### config.mk
export PLATFORM = ihp-sg13g2
export DESIGN_NAME = lcd_glyph_render
export DESIGN_NICKNAME = d
export VERILOG_FILES = /design/src/rtl/lcd_pkg.sv /design/src/rtl/lcd_glyph_addr_gen.sv /design/src/rtl/lcd_glyph_render.sv
export SDC_FILE = /design/constraint.sdc
export NUM_CORES = 1
export LEC_CHECK = 0
export BUFFER_PORTS_ARGS = -buffer_cell sg13g2_buf_1
export CELL_PAD_IN_SITES_DETAIL_PLACEMENT = 1
export CELL_PAD_IN_SITES_GLOBAL_PLACEMENT = 2
export CORE_ASPECT_RATIO = 1.2
export CORE_MARGIN = 25
export CORE_UTILIZATION = 37
export DETAILED_ROUTE_END_ITERATION = 12
export PLACE_DENSITY = 0.86
export SYNTH_ARGS = -nofsm -noshare
export SYNTH_HDL_FRONTEND = slang
export SYNTH_HIERARCHICAL = 1
export SYNTH_SLANG_ARGS = --single-unit
### constraint.sdc
create_clock -name sys_clk -period 2.6 [get_ports sys_clk]
set_clock_uncertainty 0.1 [all_clocks]
set_input_delay 0.26 -clock sys_clk [delete_from_list [all_inputs] [get_ports sys_clk]]
set_output_delay 0.26 -clock sys_clk [all_outputs]
set_load 0.01 [all_outputs]
### src/rtl/lcd_pkg.sv
// Shared LCD definitions: controller command bytes, RGB565 colours, the glyph
// renderer state encoding and the dc-tagged 9-bit word builder.
package lcd_pkg;

    localparam logic [7:0] CMD_CASET = 8'h2A;
    localparam logic [7:0] CMD_RASET = 8'h2B;
    localparam logic [7:0] CMD_RAMWR = 8'h2C;

    localparam logic [15:0] RGB565_BLACK = 16'h0000;
    localparam logic [15:0] RGB565_RED   = 16'hF800;
    localparam logic [15:0] RGB565_WHITE = 16'hFFFF;

    typedef enum logic [2:0] {
        ST_IDLE  = 3'd0,
        ST_WIN   = 3'd1,
        ST_FETCH = 3'd2,
        ST_PIX   = 3'd3,
        ST_DONE  = 3'd4
    } lcd_state_t;

    // dc = 0 marks a command byte, dc = 1 a parameter/pixel byte.
    function automatic logic [8:0] lcd_word(input logic dc, input logic [7:0] data);
        return {dc, data};
    endfunction

    function automatic int bytes_per_row(input int width);
        return (width + 7) / 8;
    endfunction

endpackage

### src/rtl/lcd_glyph_addr_gen.sv
// Font ROM address generator: glyph index, registered ROM word address and the
// number of valid pixels held in ROM byte b of a glyph row.
module lcd_glyph_addr_gen
    import lcd_pkg::*;
#(
    parameter int FONT_W     = 8,
    parameter int FONT_H     = 16,
    parameter int FIRST_CHAR = 32,
    parameter int LAST_CHAR  = 126,
    parameter int ROM_BASE   = 0,
    parameter int ROM_AW     = 12
) (
    input  logic              clk,
    input  logic              rst,
    input  logic [6:0]        ascii,
    input  logic [5:0]        row,
    input  logic [1:0]        b,
    output logic [ROM_AW-1:0] rom_addr,
    output logic [3:0]        ppb
);

    localparam int BPR = bytes_per_row(FONT_W);

    int                code;
    int                glyph;
    int                rem;
    logic [ROM_AW-1:0] addr_next;

    always_comb begin
        code  = int'({25'd0, ascii});
        glyph = 0;
        if (code >= FIRST_CHAR && code <= LAST_CHAR) begin
            glyph = code - FIRST_CHAR;
        end
        // Arithmetic is done in 32 bits and cut to ROM_AW, so overflow wraps.
        addr_next = ROM_AW'(ROM_BASE + glyph * FONT_H * BPR
                            + int'({26'd0, row}) * BPR + int'({30'd0, b}));
        rem = FONT_W - 8 * int'({30'd0, b});
        ppb = (rem >= 8) ? 4'd8 : 4'(rem);
    end

    always_ff @(posedge clk or posedge rst) begin
        if (rst) begin
            rom_addr <= '0;
        end else begin
            rom_addr <= addr_next;
        end
    end

endmodule

### src/rtl/lcd_glyph_render.sv
// Draws one FONT_W x FONT_H glyph from a font ROM as a {dc,byte} word stream for
// the shared SPI writer. Optional macro LCD_GLYPH_INVERT_EN adds the invert input.
module lcd_glyph_render
    import lcd_pkg::*;
#(
    parameter int FONT_W     = 8,
    parameter int FONT_H     = 16,
    parameter int FIRST_CHAR = 32,
    parameter int LAST_CHAR  = 126,
    parameter int ROM_BASE   = 0,
    parameter int ROM_AW     = 12,
    parameter int ROM_LAT    = 2
) (
    input  logic              sys_clk,
    input  logic              sys_rst,
    input  logic              start,
    input  logic [6:0]        ascii,
    input  logic [8:0]        x0,
    input  logic [8:0]        y0,
    input  logic [15:0]       fg_color,
    input  logic [15:0]       bg_color,
`ifdef LCD_GLYPH_INVERT_EN
    input  logic              invert,
`endif
    input  logic              wr_done,
    output logic              en_write,
    output logic [8:0]        lcd_data,
    output logic [ROM_AW-1:0] rom_addr,
    input  logic [7:0]        rom_q,
    output logic              busy,
    output logic              done,
    output lcd_state_t        fsm_state
);

    // Handshake: en_write rises together with a new lcd_data and holds until a
    // cycle with wr_done high; that cycle consumes the word and drops en_write,
    // so the next word appears one cycle later at the earliest. wr_done seen
    // while en_write is low has no effect.

    localparam int         BPR      = bytes_per_row(FONT_W);
    localparam logic [1:0] B_LAST   = 2'(BPR - 1);
    localparam logic [5:0] ROW_LAST = 6'(FONT_H - 1);
    // rom_addr is registered, so the data is sampled one cycle past ROM_LAT.
    localparam logic [3:0] LOAD_AT  = 4'(ROM_LAT + 1);
    localparam logic [3:0] WIN_LAST = 4'd10;

    lcd_state_t  state;
    lcd_state_t  next_state;

    logic [6:0]  ascii_q;
    logic [8:0]  x0_q;
    logic [8:0]  y0_q;
    logic [15:0] fg_q;
    logic [15:0] bg_q;
    logic [3:0]  word_idx;
    logic [5:0]  row;
    logic [1:0]  b;
    logic [3:0]  lat_cnt;
    logic [7:0]  shreg;
    logic [3:0]  pix_cnt;
    logic        half;
    logic [3:0]  ppb;

    logic [15:0] fg_eff;
    logic [15:0] bg_eff;
    logic [15:0] pix_color;
    logic [8:0]  x1;
    logic [8:0]  y1;
    logic [8:0]  win_word;
    logic [8:0]  pix_word;
    logic        consume;
    logic        present;
    logic        fetch_done;
    logic        byte_end;
    logic        byte_more;
    logic        row_more;

`ifdef LCD_GLYPH_INVERT_EN
    logic inv_q;

    always_ff @(posedge sys_clk or posedge sys_rst) begin
        if (sys_rst) begin
            inv_q <= 1'b0;
        end else if (state == ST_IDLE && start) begin
            inv_q <= invert;
        end
    end

    assign fg_eff = inv_q ? bg_q : fg_q;
    assign bg_eff = inv_q ? fg_q : bg_q;
`else
    assign fg_eff = fg_q;
    assign bg_eff = bg_q;
`endif

    lcd_glyph_addr_gen #(
        .FONT_W    (FONT_W),
        .FONT_H    (FONT_H),
        .FIRST_CHAR(FIRST_CHAR),
        .LAST_CHAR (LAST_CHAR),
        .ROM_BASE  (ROM_BASE),
        .ROM_AW    (ROM_AW)
    ) u_addr_gen (
        .clk     (sys_clk),
        .rst     (sys_rst),
        .ascii   (ascii_q),
        .row     (row),
        .b       (b),
        .rom_addr(rom_addr),
        .ppb     (ppb)
    );

    always_comb begin
        x1 = x0_q + 9'(FONT_W - 1);
        y1 = y0_q + 9'(FONT_H - 1);
        case (word_idx)
            4'd0:    win_word = lcd_word(1'b0, CMD_CASET);
            4'd1:    win_word = lcd_word(1'b1, {7'd0, x0_q[8]});
            4'd2:    win_word = lcd_word(1'b1, x0_q[7:0]);
            4'd3:    win_word = lcd_word(1'b1, {7'd0, x1[8]});
            4'd4:    win_word = lcd_word(1'b1, x1[7:0]);
            4'd5:    win_word = lcd_word(1'b0, CMD_RASET);
            4'd6:    win_word = lcd_word(1'b1, {7'd0, y0_q[8]});
            4'd7:    win_word = lcd_word(1'b1, y0_q[7:0]);
            4'd8:    win_word = lcd_word(1'b1, {7'd0, y1[8]});
            4'd9:    win_word = lcd_word(1'b1, y1[7:0]);
            default: win_word = lcd_word(1'b0, CMD_RAMWR);
        endcase
        pix_color = shreg[0] ? fg_eff : bg_eff;
        pix_word  = lcd_word(1'b1, half ? pix_color[7:0] : pix_color[15:8]);
    end

    assign consume    = en_write && wr_done;
    assign present    = !en_write && (state == ST_WIN || state == ST_PIX);
    assign fetch_done = (state == ST_FETCH) && (lat_cnt == LOAD_AT);
    assign byte_end   = half && (pix_cnt == ppb - 4'd1);
    assign byte_more  = (b != B_LAST);
    assign row_more   = (row != ROW_LAST);

    always_ff @(posedge sys_clk or posedge sys_rst) begin
        if (sys_rst) begin
            state <= ST_IDLE;
        end else begin
            state <= next_state;
        end
    end

    always_comb begin
        next_state = state;
        case (state)
            ST_IDLE:  if (start) next_state = ST_WIN;
            ST_WIN:   if (consume && word_idx == WIN_LAST) next_state = ST_FETCH;
            ST_FETCH: if (fetch_done) next_state = ST_PIX;
            ST_PIX: begin
                if (consume && byte_end) begin
                    next_state = (byte_more || row_more) ? ST_FETCH : ST_DONE;
                end
            end
            ST_DONE:  next_state = ST_IDLE;
            default:  next_state = ST_IDLE;
        endcase
    end

    always_ff @(posedge sys_clk or posedge sys_rst) begin
        if (sys_rst) begin
            ascii_q  <= 7'd0;
            x0_q     <= 9'd0;
            y0_q     <= 9'd0;
            fg_q     <= RGB565_BLACK;
            bg_q     <= RGB565_BLACK;
            word_idx <= 4'd0;
            row      <= 6'd0;
            b        <= 2'd0;
            lat_cnt  <= 4'd0;
            shreg    <= 8'd0;
            pix_cnt  <= 4'd0;
            half     <= 1'b0;
            en_write <= 1'b0;
            lcd_data <= 9'd0;
        end else begin
            if (state == ST_IDLE && start) begin
                ascii_q  <= ascii;
                x0_q     <= x0;
                y0_q     <= y0;
                fg_q     <= fg_color;
                bg_q     <= bg_color;
                word_idx <= 4'd0;
                row      <= 6'd0;
                b        <= 2'd0;
                lat_cnt  <= 4'd0;
                pix_cnt  <= 4'd0;
                half     <= 1'b0;
            end

            if (present) begin
                en_write <= 1'b1;
                lcd_data <= (state == ST_WIN) ? win_word : pix_word;
            end else if (consume) begin
                en_write <= 1'b0;
            end

            if (consume && state == ST_WIN) begin
                word_idx <= word_idx + 4'd1;
            end

            // Each pixel is two words; the shift register advances after the low byte.
            if (consume && state == ST_PIX) begin
                if (!half) begin
                    half <= 1'b1;
                end else begin
                    half    <= 1'b0;
                    shreg   <= shreg >> 1;
                    pix_cnt <= pix_cnt + 4'd1;
                    if (byte_end) begin
                        pix_cnt <= 4'd0;
                        if (byte_more) begin
                            b <= b + 2'd1;
                        end else if (row_more) begin
                            row <= row + 6'd1;
                            b   <= 2'd0;
                        end
                    end
                end
            end

            if (state == ST_FETCH) begin
                if (fetch_done) begin
                    shreg   <= rom_q;
                    lat_cnt <= 4'd0;
                end else begin
                    lat_cnt <= lat_cnt + 4'd1;
                end
            end
        end
    end

    assign busy      = (state == ST_WIN) || (state == ST_FETCH) || (state == ST_PIX);
    assign done      = (state == ST_DONE);
    assign fsm_state = state;

endmodule

=== Word-level counts from Yosys, hierarchy flattened ===
Cells that the tools add are included.

* Register bits: 111
* Output and inout port bits: 27

* Add/subtract/negate cells: 12
* Magnitude comparators: 3
* Eq/ne operators: 21
* Mux-type cells: 41
* Reduce and logical (&&, ||, !) cells: 23

{| class="wikitable"
|+ Operators with widths
! operator !! count
|-
| $pmux W9 S10 || 1
|-
| $mux W8 || 6
|-
| $mux W4 || 9
|-
| $mux W6 || 6
|-
| $ge A32 B5 Y1 const B || 1
|-
| $eq A4 B3 Y1 const B || 4
|-
| $mux W16 || 1
|-
| $mux W3 || 5
|-
| $add A12 B3 Y12 || 1
|-
| $add A12 B7 Y12 || 1
|-
| $add A4 B1 Y4 const B || 3
|-
| $eq A4 B2 Y1 const B || 3
|-
| $eq A4 B4 Y1 const B || 3
|-
| $mux W2 || 6
|-
| $pmux W3 S4 || 1
|-
| $logic_and A1 B1 Y1 || 10
|-
| $reduce_bool A2 Y1 || 5
|-
| $add A9 B3 Y9 const B || 1
|-
| $add A9 B4 Y9 const B || 1
|-
| $mux W9 || 1
|-
| $sub A7 B6 Y8 const B || 1
|-
| $ge A7 B6 Y1 const B || 1
|-
| $le A7 B7 Y1 const B || 1
|-
| $add A6 B1 Y6 const B || 1
|-
| 17 further kinds || 27
|}

=== Depth between registers and ports, before layout ===
Gate-level depths: netlist of the first run.

* Word-level depth: 9
* Mapped depth: 9

=== Hierarchy ===
The synthesis of the first run kept the hierarchy.

{| class="wikitable"
|+ Modules (own cells, without submodules)
! module !! times used !! cells each !! area each (sq um) !! sequential area each (sq um)
|-
| lcd_glyph_render || 1 || 532 || 9709.9 || 4849.9
|-
| lcd_glyph_addr_gen || 1 || 92 || 1348.0 || 538.9
|}

=== Least setup slack after synthesis of the first run ===
No wires, ideal clock.

* Path kind: register -> register
* Start point: register state[2] (netlist: fsm_state[2])
* End point: register row[4]
* Setup time: 0.118 ns
* Arrival: 1.068 ns
* Setup slack: 1.314 ns
* Stages on the path, launching flop included: 10
* Path buffers: 4
* Cells stage by stage: dfrbpq_1 > buf_8 > nand2b_1 > buf_4 > nor3_2 > buf_8 > and2_2 > buf_8 > nand3_1 > mux2_1

* Word-level cells in the longest chain between the ends: 8
* Elaborated cells on any way between the ends: 10
* Classes of those cells: eq/ne (1); mux (6); reduce/logical (3)

{| class="wikitable"
|+ Ends and longest elaborated chain
! element !! RTL line !! text
|-
| start: declaration || lcd_glyph_render.sv:47 || <nowiki>lcd_state_t state;</nowiki>
|-
| start signal: assignment || lcd_glyph_render.sv:144 || <nowiki>state <= next_state;</nowiki>
|-
| $logic_not A3 Y1 || lcd_glyph_render.sv:181 || <nowiki>if (state == ST_IDLE && start) begin</nowiki>
|-
| $logic_and A1 B1 Y1 || lcd_glyph_render.sv:181 ||
|-
| $mux W6 || lcd_glyph_render.sv:181 ||
|-
| $mux W6 || lcd_glyph_render.sv:218 || <nowiki>end else if (row_more) begin</nowiki>
|-
| $mux W6 || lcd_glyph_render.sv:216 || <nowiki>if (byte_more) begin</nowiki>
|-
| $mux W6 || lcd_glyph_render.sv:214 || <nowiki>if (byte_end) begin</nowiki>
|-
| $mux W6 || lcd_glyph_render.sv:208 || <nowiki>if (!half) begin</nowiki>
|-
| $mux W6 * || lcd_glyph_render.sv:207 || <nowiki>if (consume && state == ST_PIX) begin</nowiki>
|-
| end signal: assignment || lcd_glyph_render.sv:219 || <nowiki>row <= row + 6'd1;</nowiki>
|-
| end: declaration || lcd_glyph_render.sv:56 || <nowiki>logic [5:0] row;</nowiki>
|}

Mark *: on every way between the ends. The rest lies on a longest branch, timed or not.
A chain may end at the register's enable or synchronous reset.

=== Worst setup path in the final report of the first run ===
* Start point: register state[1] (netlist: fsm_state[1])
* End point: register shreg[6]

* Word-level cells in the longest chain between the ends: 5
* Elaborated cells on any way between the ends: 7
* Classes of those cells: eq/ne (2); mux (3); reduce/logical (2)

{| class="wikitable"
|+ Ends and longest elaborated chain
! element !! RTL line !! text
|-
| $eq A3 B2 Y1 || lcd_glyph_render.sv:207 ||
|-
| $logic_and A1 B1 Y1 || lcd_glyph_render.sv:207 ||
|-
| $mux W8 || lcd_glyph_render.sv:207 ||
|-
| $mux W8 || lcd_glyph_render.sv:227 || <nowiki>if (fetch_done) begin</nowiki>
|-
| $mux W8 * || lcd_glyph_render.sv:226 || <nowiki>if (state == ST_FETCH) begin</nowiki>
|-
| end signal: assignment || lcd_glyph_render.sv:212 || <nowiki>shreg <= shreg >> 1;</nowiki>
|-
| end signal: assignment || lcd_glyph_render.sv:228 || <nowiki>shreg <= rom_q;</nowiki>
|-
| end: declaration || lcd_glyph_render.sv:59 || <nowiki>logic [7:0] shreg;</nowiki>
|}

Marks and branches as above.

==> results.md, run 1 <==
- Maximum vdd drop: 0.006663 V
- Crit-path max cell delay: between 0.2 and 0.3 ns
- Syn_area_per_cell: ~18 um^2
- Hold Fails Final Rpt: 0
- Diodes inserted: 0
- Crit-path most repeated cell: buf_1
- Worst slew pin tran: between 0.5 and 0.6 ns
- Post-route ant nets: 0
- WL Metal2: around 14 mm
- Slowest CP cell: dfrbpq_1
- Tightest Hold Check Type: input pin to register
- WL Metal4: approximately 540 um
- Full die area: a little under 0.05 mm^2
- Cell Area, Synth: around 0.011 mm^2
- Fin cells: 758
- Clock-pin slew on the worst setup and hold paths: 0.03 ns
- Post-layout net count: between 800 and 900
- Lkg Pwr: around 1000 nW
- Num Clock Sinks: 110
- Slew headroom: 0.7801
- Outcome: finished with violations
- Share of post-route cells with drive strength above 1: 0.04354
- Hpwl dp: between 15 and 20 mm
- Routability cong.: around 0.54
- Post-Syn Instances: 624
- Top post-synthesis cells by area: dfrbpq_1 49%, mux2_1 10%, o21ai_1 4.8%
- CTS tree: done
- CP Buf/Inv Count: 3
- Die height: 239.4 um
- Final Cycle Share: 0.6605
- MaxCap Viol Count: 0
- Residual DRC: 0
- Clock Latency Late Sink: between 0.3 and 0.4 ns
- Crit Path Max Fanout: 8
- CTS max path bufs: 2
- Failing checks: max-fanout violations
- Final setup viols: 0
- Core area: approximately 0.029 mm^2
- Post-DP Area: 0.01172 mm^2
- IO Port Bufs: 94
- DR pass1 iterations: 4
- Critical path endpoint category: register
- Cell taking the most area after synthesis: dfrbpq_1
- Pwr dens: about 370 mW/mm^2
- Sequential fraction of the synthesis area: 0.4873
- RSZ-0062 raised after global routing: false
- Top_reg_cell synth: dfrbpq_1
- Worst setup margin: a little under 0.9 ns
- Routed WL: ~24 mm
- CTS Buf Count: 17
- Avg Vias per Cell: between 6 and 7
- Pins over their fanout limit: 1
- CP top delay family: buffers and inverters
- Htree depth: 4
- Yosys warns: 4
- Crit path DAT: around 1.8 ns
- Most numerous cell in the Yosys netlist: dfrbpq_1
- Syn-to-layout area delta: 13.90%
- Vias: between 5k and 6k
- 1st-iter DRT viols: 274
- Root buffer cell: buf_8
- Design area: 0.01260 mm^2
- Row cnt: 49
- Count of state elements after synthesis: 110
- Power Total: 4.719 mW
- Post-synth top area share: 0.4873
- All-Layer GR Usage: 0.06658
- Initial antenna violation count: 0
- Critical path class: register to register
- Initial Utilization: 0.3804
- Die X: around 210 um
- # IOs: 96
- Min cycle time layout: about 1.7 ns
- Number of global-route vias before repair: 5,280
- Startpoint Class: register
- Remaining global-route overflow: 0
- Tap cell count: 0
- Placed Cells: between 700 and 800
- CP Cell Sequence: buf_1 > nand2_1 > nor3_2 > buf_1 > buf_1 > mux2_1 > mux2_1
- Top cells by count, synth: 110 x dfrbpq_1, 61 x mux2_1, 58 x nand2_1, 58 x o21ai_1, 38 x nor2_1
- Critical path required time: 2.68 ns
- Setup_tns: 0 ns
- Fmax achieved: roughly 580 MHz
- WL Metal3: roughly 10 mm
- Pins Over Slew Limit: 0
- WL/cell: approximately 32 um
- Largest net degree at the start of global routing: 17
- First-pass GRT wire length: approximately 38 mm
- Synth cell types: 38
- Pre-CTS setup slack: 0.8874 ns
- Total setup buffers inserted after CTS: 0
[cells by family (layout without fill, tap and decap cells)]
| logic type | count (synthesis) | in the layout | synth area share |
|---|---|---|---|
| other cells | 1 | 4 | 0.0006563 |
| flops | 110 | 110 | 0.4873 |
| buf+inv | 73 | 204 | 0.05464 |
| simple gates | 236 | 236 | 0.1971 |
| mux | 69 | 69 | 0.1277 |
| xor+xnor | 20 | 20 | 0.02625 |
| compound gates | 115 | 115 | 0.1064 |
[cell type report]
type,count,area (um^2)
Timing Repair Buffer,154,1188
Inverter,31,170.6
Tie cell,4,29.03
Clock buffer,17,749.3
Clock inverter,2,10.89
Sequential cell,110,5389
Multi-Input combinational cell,440,5059
Fill cell,2003,16480
[worst register-to-register path: stages, from the launching register on]
cell,delay [ns]
dfrbpq_1,0.26
buf_1,0.21
nand2_1,0.13
nor3_2,0.21
buf_1,0.19
buf_1,0.20
mux2_1,0.20
mux2_1,0.11
[power by group]
group | switching [mW] | total [mW] | internal (mW)
Sequential | 0.109 | 2.62 | 2.51
Combinational | 0.398 | 0.706 | 0.308
Clock | 0.473 | 1.40 | 0.924
[stage by stage]
| step | hold WS (ns) | utilization |
|---|---|---|
| after floorplan | 0.1670 | - |
| after global placement | 0.1616 | 0.4032 |
| after detailed placement | 0.1743 | 0.4032 |
| after CTS | 0.0006267 | 0.4293 |
| after global routing | -0.0005110 | 0.4333 |
| final | 0.03704 | 0.4333 |
[final timing paths]
check	startpoint	endpoint	slack [ns]	cells past startpoint
min in group asynchronous	sys_rst	u_addr_gen/rom_addr[3]	0.15	2
setup reg to reg	fsm_state[1]	shreg[6]	0.88	7
max in group asynchronous	sys_rst	ascii_q[2]	1.60	4
hold / removal	rom_q[7]	shreg[7]	0.04	3
setup / recovery	fsm_state[1]	shreg[6]	0.88	7
hold reg to reg	row[0]	u_addr_gen/rom_addr[0]	0.18	1
[layer usage]
layer | vias to the layer above | track usage | part of all wire
Metal2 | 2429 | 0.1717 | 0.55
Metal3 | 85 | 0.1011 | 0.42
Metal1 | 2574 | - | -
Metal5 | - | 0 | 0
Metal4 | 0 | 0 | 0.022
[cells in the final DEF (no fill, tap or decap), types with 14 or more instances in the layout]
cell	instances
nand4_1	16
and2_1	20
a22oi_1	24
buf_16	16
dfrbpq_1	110
nor2_1	38
mux2_1	61
nand3_1	29
inv_1	32
buf_1	143
o21ai_1	58
a21oi_1	14
nand2_1	58
[flip-flops by register name (all words and copies together) (netlist names), 6 cells and up]
register,cells
ascii_q,7
lcd_data,9
row,6
x0_q,9
bg_eff,16
shreg,8
fg_eff,16
u_addr_gen/rom_addr,11
y0_q,9
[what timing repair did]
item	CTS	global route
endpoints found under the hold margin	0	7
hold buffers	0	7
resized for setup	0	0
Power figures use the tool's default switching activity.
==> run 2, diff against run 1 <==
clock period = 1.65 ns   (was 2.6 ns; I/O delays follow)
==> results.md, run 2 (synthesis results as in run 1) <==
- DR pass1 iterations: 5
- Most common cell after layout, fill and taps aside: buf_1
- Full die area: between 0.04 and 0.05 mm^2
- # IOs: 96
- Final setup viols: 0
- Share of post-route cells with drive strength above 1: 0.04676
- WL Metal2: roughly 15 mm
- Initial Utilization: 0.3804
- Die height: 239.4 um
- Min cycle time layout: between 1 and 1.5 ns
- Slew headroom: 0.8705
- Die X: about 210 um
- Final core area utilization: 0.4727
- Lkg Pwr: about 970 nW
- Critical path endpoint category: register
- Setup_tns: 0 ns
- WL/cell: 31.74 um
- Tightest Hold Check Type: input pin to asynchronous set/reset pin
- Power Total: 7.537 mW
- Tap cell count: 0
- Maximum vdd drop: 0.01072 V
- Pwr dens: approximately 550 mW/mm^2
- Routed WL: approximately 26 mm
- Hpwl dp: about 20 mm
- Core area: 0.02907 mm^2
- Highest-count cells in the layout ignoring fill and taps: 155 x buf_1, 110 x dfrbpq_1, 66 x dlygate4sd3_1
- Design area: around 0.014 mm^2
- Reg2Reg Depth: 7
- CTS max path bufs: 2
- RSZ-0062 raised after global routing: false
- Worst slew pin tran: roughly 0.32 ns
- Diodes inserted: 0
- R2R Path End: row[2]
- Pins over their fanout limit: 1
- Hold Slack: approximately 0.046 ns
- WL Metal3: ~11 mm
- Outcome: finished with violations
- Fmax achieved: 668.0 MHz
- Final Cycle Share: 0.9072
- Row cnt: between 40 and 50
- MaxCap Viol Count: 0
- First-pass GRT wire length: approximately 40 mm
- Pre-CTS setup slack: a little under 0.2 ns
- Reg2reg start: b[0]
- Post-DP Area: between 0.01 and 0.015 mm^2
- Critical path required time: ~1.7 ns
- Hold Fails Final Rpt: 0
- Startpoint Class: input pin
- Remaining global-route overflow: 0
- Clock Latency Late Sink: ~0.31 ns
- Crit path DAT: about 1.6 ns
- Largest net degree at the start of global routing: 17
- Post-route ant nets: 0
- Clock-pin slew on the worst setup and hold paths: 0.03 ns
- All-Layer GR Usage: 0.07219
- Avg Vias per Cell: around 6.5
- CTS tree: done
- Number of global-route vias before repair: approximately 5.7k
- Total setup buffers inserted after CTS: 0
- WL Metal4: approximately 900 um
- Fin cells: 834
- Root buffer cell: buf_8
- Failing checks: max-fanout violations
- Vias: 5,396
- Routability cong.: 0.5446
- Crit Path Max Fanout: 8
- IO Port Bufs: 94
- R2r setup slk: ~0.19 ns
- Residual DRC: 0
- Htree depth: 4
- CTS Buf Count: 17
- Pins Over Slew Limit: 0
- Initial antenna violation count: 0
- Worst setup margin: approximately 0.15 ns
- Critical path class: input pin to register
- Num Clock Sinks: 110
- Syn-to-layout area delta: 24.27%
- Post-layout net count: around 900
- Placed Cells: approximately 750
- 1st-iter DRT viols: between 300 and 400
[run 2: cell types whose count changed in the layout (fill, tap and decap cells not counted)]
cell,before,now
buf_1,143,155
inv_2,1,2
buf_8,1,4
inv_1,32,31
dlygate4sd3_1,7,66
buf_2,4,5
buf_4,0,1
[run 2: cell type report]
| class | count | area (um^2) |
|---|---|---|
| Fill cell | 1925 | 15330 |
| Sequential cell | 110 | 5389 |
| Multi-Input combinational cell | 440 | 5059 |
| Timing Repair Buffer | 230 | 2333 |
| Clock buffer | 17 | 749.3 |
| Inverter | 31 | 172.4 |
| Tie cell | 4 | 29.03 |
| Clock inverter | 2 | 10.89 |
[run 2: repair_timing]
action,CTS,global route
hold buffers,66,0
gates resized for setup,0,0
hold endpoints to repair,66,0
[run 2: worst max path at each step]
stage | start | endpoint | slack (ns) | depth (start not counted)
2_1_floorplan | sys_rst | ascii_q[0] | 0.31 | 1
3_3_place_gp | b[0] | fsm_state[1] | 0.25 | 7
3_5_place_dp | b[0] | row[2] | 0.20 | 7
4_1_cts | b[0] | row[2] | 0.19 | 7
5_1_grt | wr_done | pix_cnt[2] | 0.04 | 9
6_report | wr_done | shreg[2] | 0.15 | 9
[run 2: power by group]
group,switching (mW),internal (mW)
logic,0.631,0.570
registers,0.179,3.95
clock network,0.750,1.46
[run 2: worst max-delay path, stage by stage]
cell	delay, ns
dlygate4sd3_1	0.36
buf_1	0.11
nand2_1	0.15
nor3_2	0.16
buf_1	0.15
buf_1	0.19
nor2_1	0.16
nand2_1	0.07
nand2_1	0.07
[run 2: layer usage]
layer / part of all wire / vias to the layer above / GRT usage
Metal1: - / 2720 / -
Metal2: 0.57 / 2545 / 0.1957
Metal3: 0.40 / 131 / 0.1017
Metal4: 0.034 / 0 / 0.0003495
Metal5: 0 / - / 0
==> run 3, diff against run 2 <==
HOLD_SLACK_MARGIN = 0.15   (was not set)
==> results.md, run 3 (synthesis results as in run 1) <==
- Outcome: finished with violations
- Failing checks: max-fanout violations
- All-Layer GR Usage: 0.07221
- Power Total: ~7.5 mW
- Final setup viols: 0
- Clk pwr share: 0.292
- 1st-iter DRT viols: 338
- Highest-count cells in the layout ignoring fill and taps: 155 x buf_1, 110 x dfrbpq_1, 68 x dlygate4sd3_1
- Post-route ant nets: 0
- Reg power frac: 0.548
- First-pass GRT wire length: between 40 and 50 mm
- Crit-path max cell delay: around 0.37 ns
- Core area: 0.02907 mm^2
- WL/cell: between 30 and 40 um
- Critical path required time: about 1.7 ns
- Internal power: 5.979 mW
- Startpoint Class: input pin
- CP Cell Sequence: dlygate4sd3_1 > buf_1 > nand2_1 > nor3_2 > buf_1 > buf_1 > nor2_1 > nand2_1 > nand2_1
- Pins over their fanout limit: 1
- RSZ-0062 raised after global routing: false
- Hold Fails Final Rpt: 0
- Syn-to-layout area delta: 24.56%
- Sw frac: 0.2070
- WL Metal4: 917 um
- CTS tree: done
- Post-CTS Resized: 0
- WL Metal3: about 11 mm
- Die X: between 200 and 250 um
- Tightest Hold Check Type: register to register
- Critical path endpoint category: register
- Setup_tns: 0 ns
- Post-layout net count: ~900
- Number of global-route vias before repair: roughly 5.7k
- Initial Utilization: 0.3804
- Share of post-route cells with drive strength above 1: 0.04665
- Pwr dens: around 550 mW/mm^2
- Vias: between 5k and 6k
- Slew headroom: 0.8724
- Maximum vdd drop: roughly 0.011 V
- CTS max path bufs: 2
- Critical path class: input pin to register
- Diodes inserted: 0
- Avg Vias per Cell: between 6 and 7
- Most common cell after layout, fill and taps aside: buf_1
- NetSw: ~1.6 mW
- Full die area: ~0.05 mm^2
- Slowest CP cell: dlygate4sd3_1
- Total setup buffers inserted after CTS: 0
- Worst slew pin tran: around 0.32 ns
- Pins Over Slew Limit: 0
- Crit Path Max Fanout: 8
- Crit path DAT: 1.59 ns
- Htree depth: 4
- Residual DRC: 0
- Final core area utilization: 0.4738
- WL Metal2: roughly 15 mm
- DR pass1 iterations: 5
- Remaining global-route overflow: 0
- # IOs: 96
- Fmax achieved: around 670 MHz
- Row cnt: just under 50
- Num Clock Sinks: 110
- Tap cell count: 0
- Hpwl dp: approximately 20 mm
- IO Port Bufs: between 90 and 100
- Min cycle time layout: approximately 1.5 ns
- Clock-pin slew on the worst setup and hold paths: around 0.030 ns
- Root buffer cell: buf_8
- Die height: about 240 um
- Lkg Pwr: 970.2 nW
- Initial antenna violation count: 0
- Comb pwr share: 0.160
- Routed WL: 26.51 mm
- CTS Buf Count: 17
- Largest net degree at the start of global routing: 17
- Final Cycle Share: 0.9080
- MaxCap Viol Count: 0
- Clock Latency Late Sink: just over 0.3 ns
- Routability cong.: 0.5446
## run 3: changes by cell type in the layout (fill, tap and decap cells not counted)
cell	previous run	this run
dlygate4sd3_1	66	68
## run 3: final timing paths
kind,start,endpoint,slack (ns),cells past startpoint
max,wr_done,shreg[2],0.15,9
min,lcd_data[6],lcd_data[6],0.19,2
max reg2reg,b[0],row[2],0.19,7
min reg2reg,lcd_data[6],lcd_data[6],0.19,2
max in group asynchronous,sys_rst,y0_q[5],0.47,5
min in group asynchronous,sys_rst,u_addr_gen/rom_addr[2],0.42,3
## run 3: timing repair
action                     in CTS  in global routing
hold buffers                   68                  0
setup endpoints to repair       0                  0
hold endpoints to repair       71                  0
## run 3: final cells by class
type,count,area (um^2)
Clock buffer,17,749.3
Fill cell,1925,15300
Sequential cell,110,5389
Inverter,31,172.4
Tie cell,4,29.03
Timing Repair Buffer,232,2366
Clock inverter,2,10.89
Multi-Input combinational cell,440,5059
## run 3: stage by stage
| step | hold WS, ns | cell area (um^2) | setup WS, ns | instances |
|---|---|---|---|---|
| 6_report | 0.1912 | 13770 | 0.1519 | 836 |
| 5_1_grt | 0.2067 | 13770 | 0.04471 | 836 |
| 4_1_cts | 0.1935 | 13770 | 0.1859 | 836 |
| 3_5_place_dp | 0.1852 | 11900 | 0.1971 | 749 |
| 3_3_place_gp | 0.1765 | 11900 | 0.2503 | 749 |
| 2_1_floorplan | 0.1388 | 11080 | 0.3117 | 627 |
## run 3: power groups by stage
stage	clock [mW]	combinational, mW	sequential (mW)
2_1_floorplan	0	0.904	4.10
3_3_place_gp	0	1.05	4.15
3_5_place_dp	0	1.10	4.16
4_1_cts	2.24	1.20	4.13
5_1_grt	2.35	1.32	4.15
6_report	2.20	1.21	4.13
## run 3: worst max-delay path, delay by kind of cell
family / cells / cell delay (ns)
buffers and inverters: 4 / 0.82
AND/OR/NAND/NOR: 5 / 0.60
## run 3: per-layer routing
metal,global-route usage,part of all wire
Metal3,0.1018,0.40
Metal5,0,0
Metal2,0.1956,0.57
Metal4,0.0003495,0.035
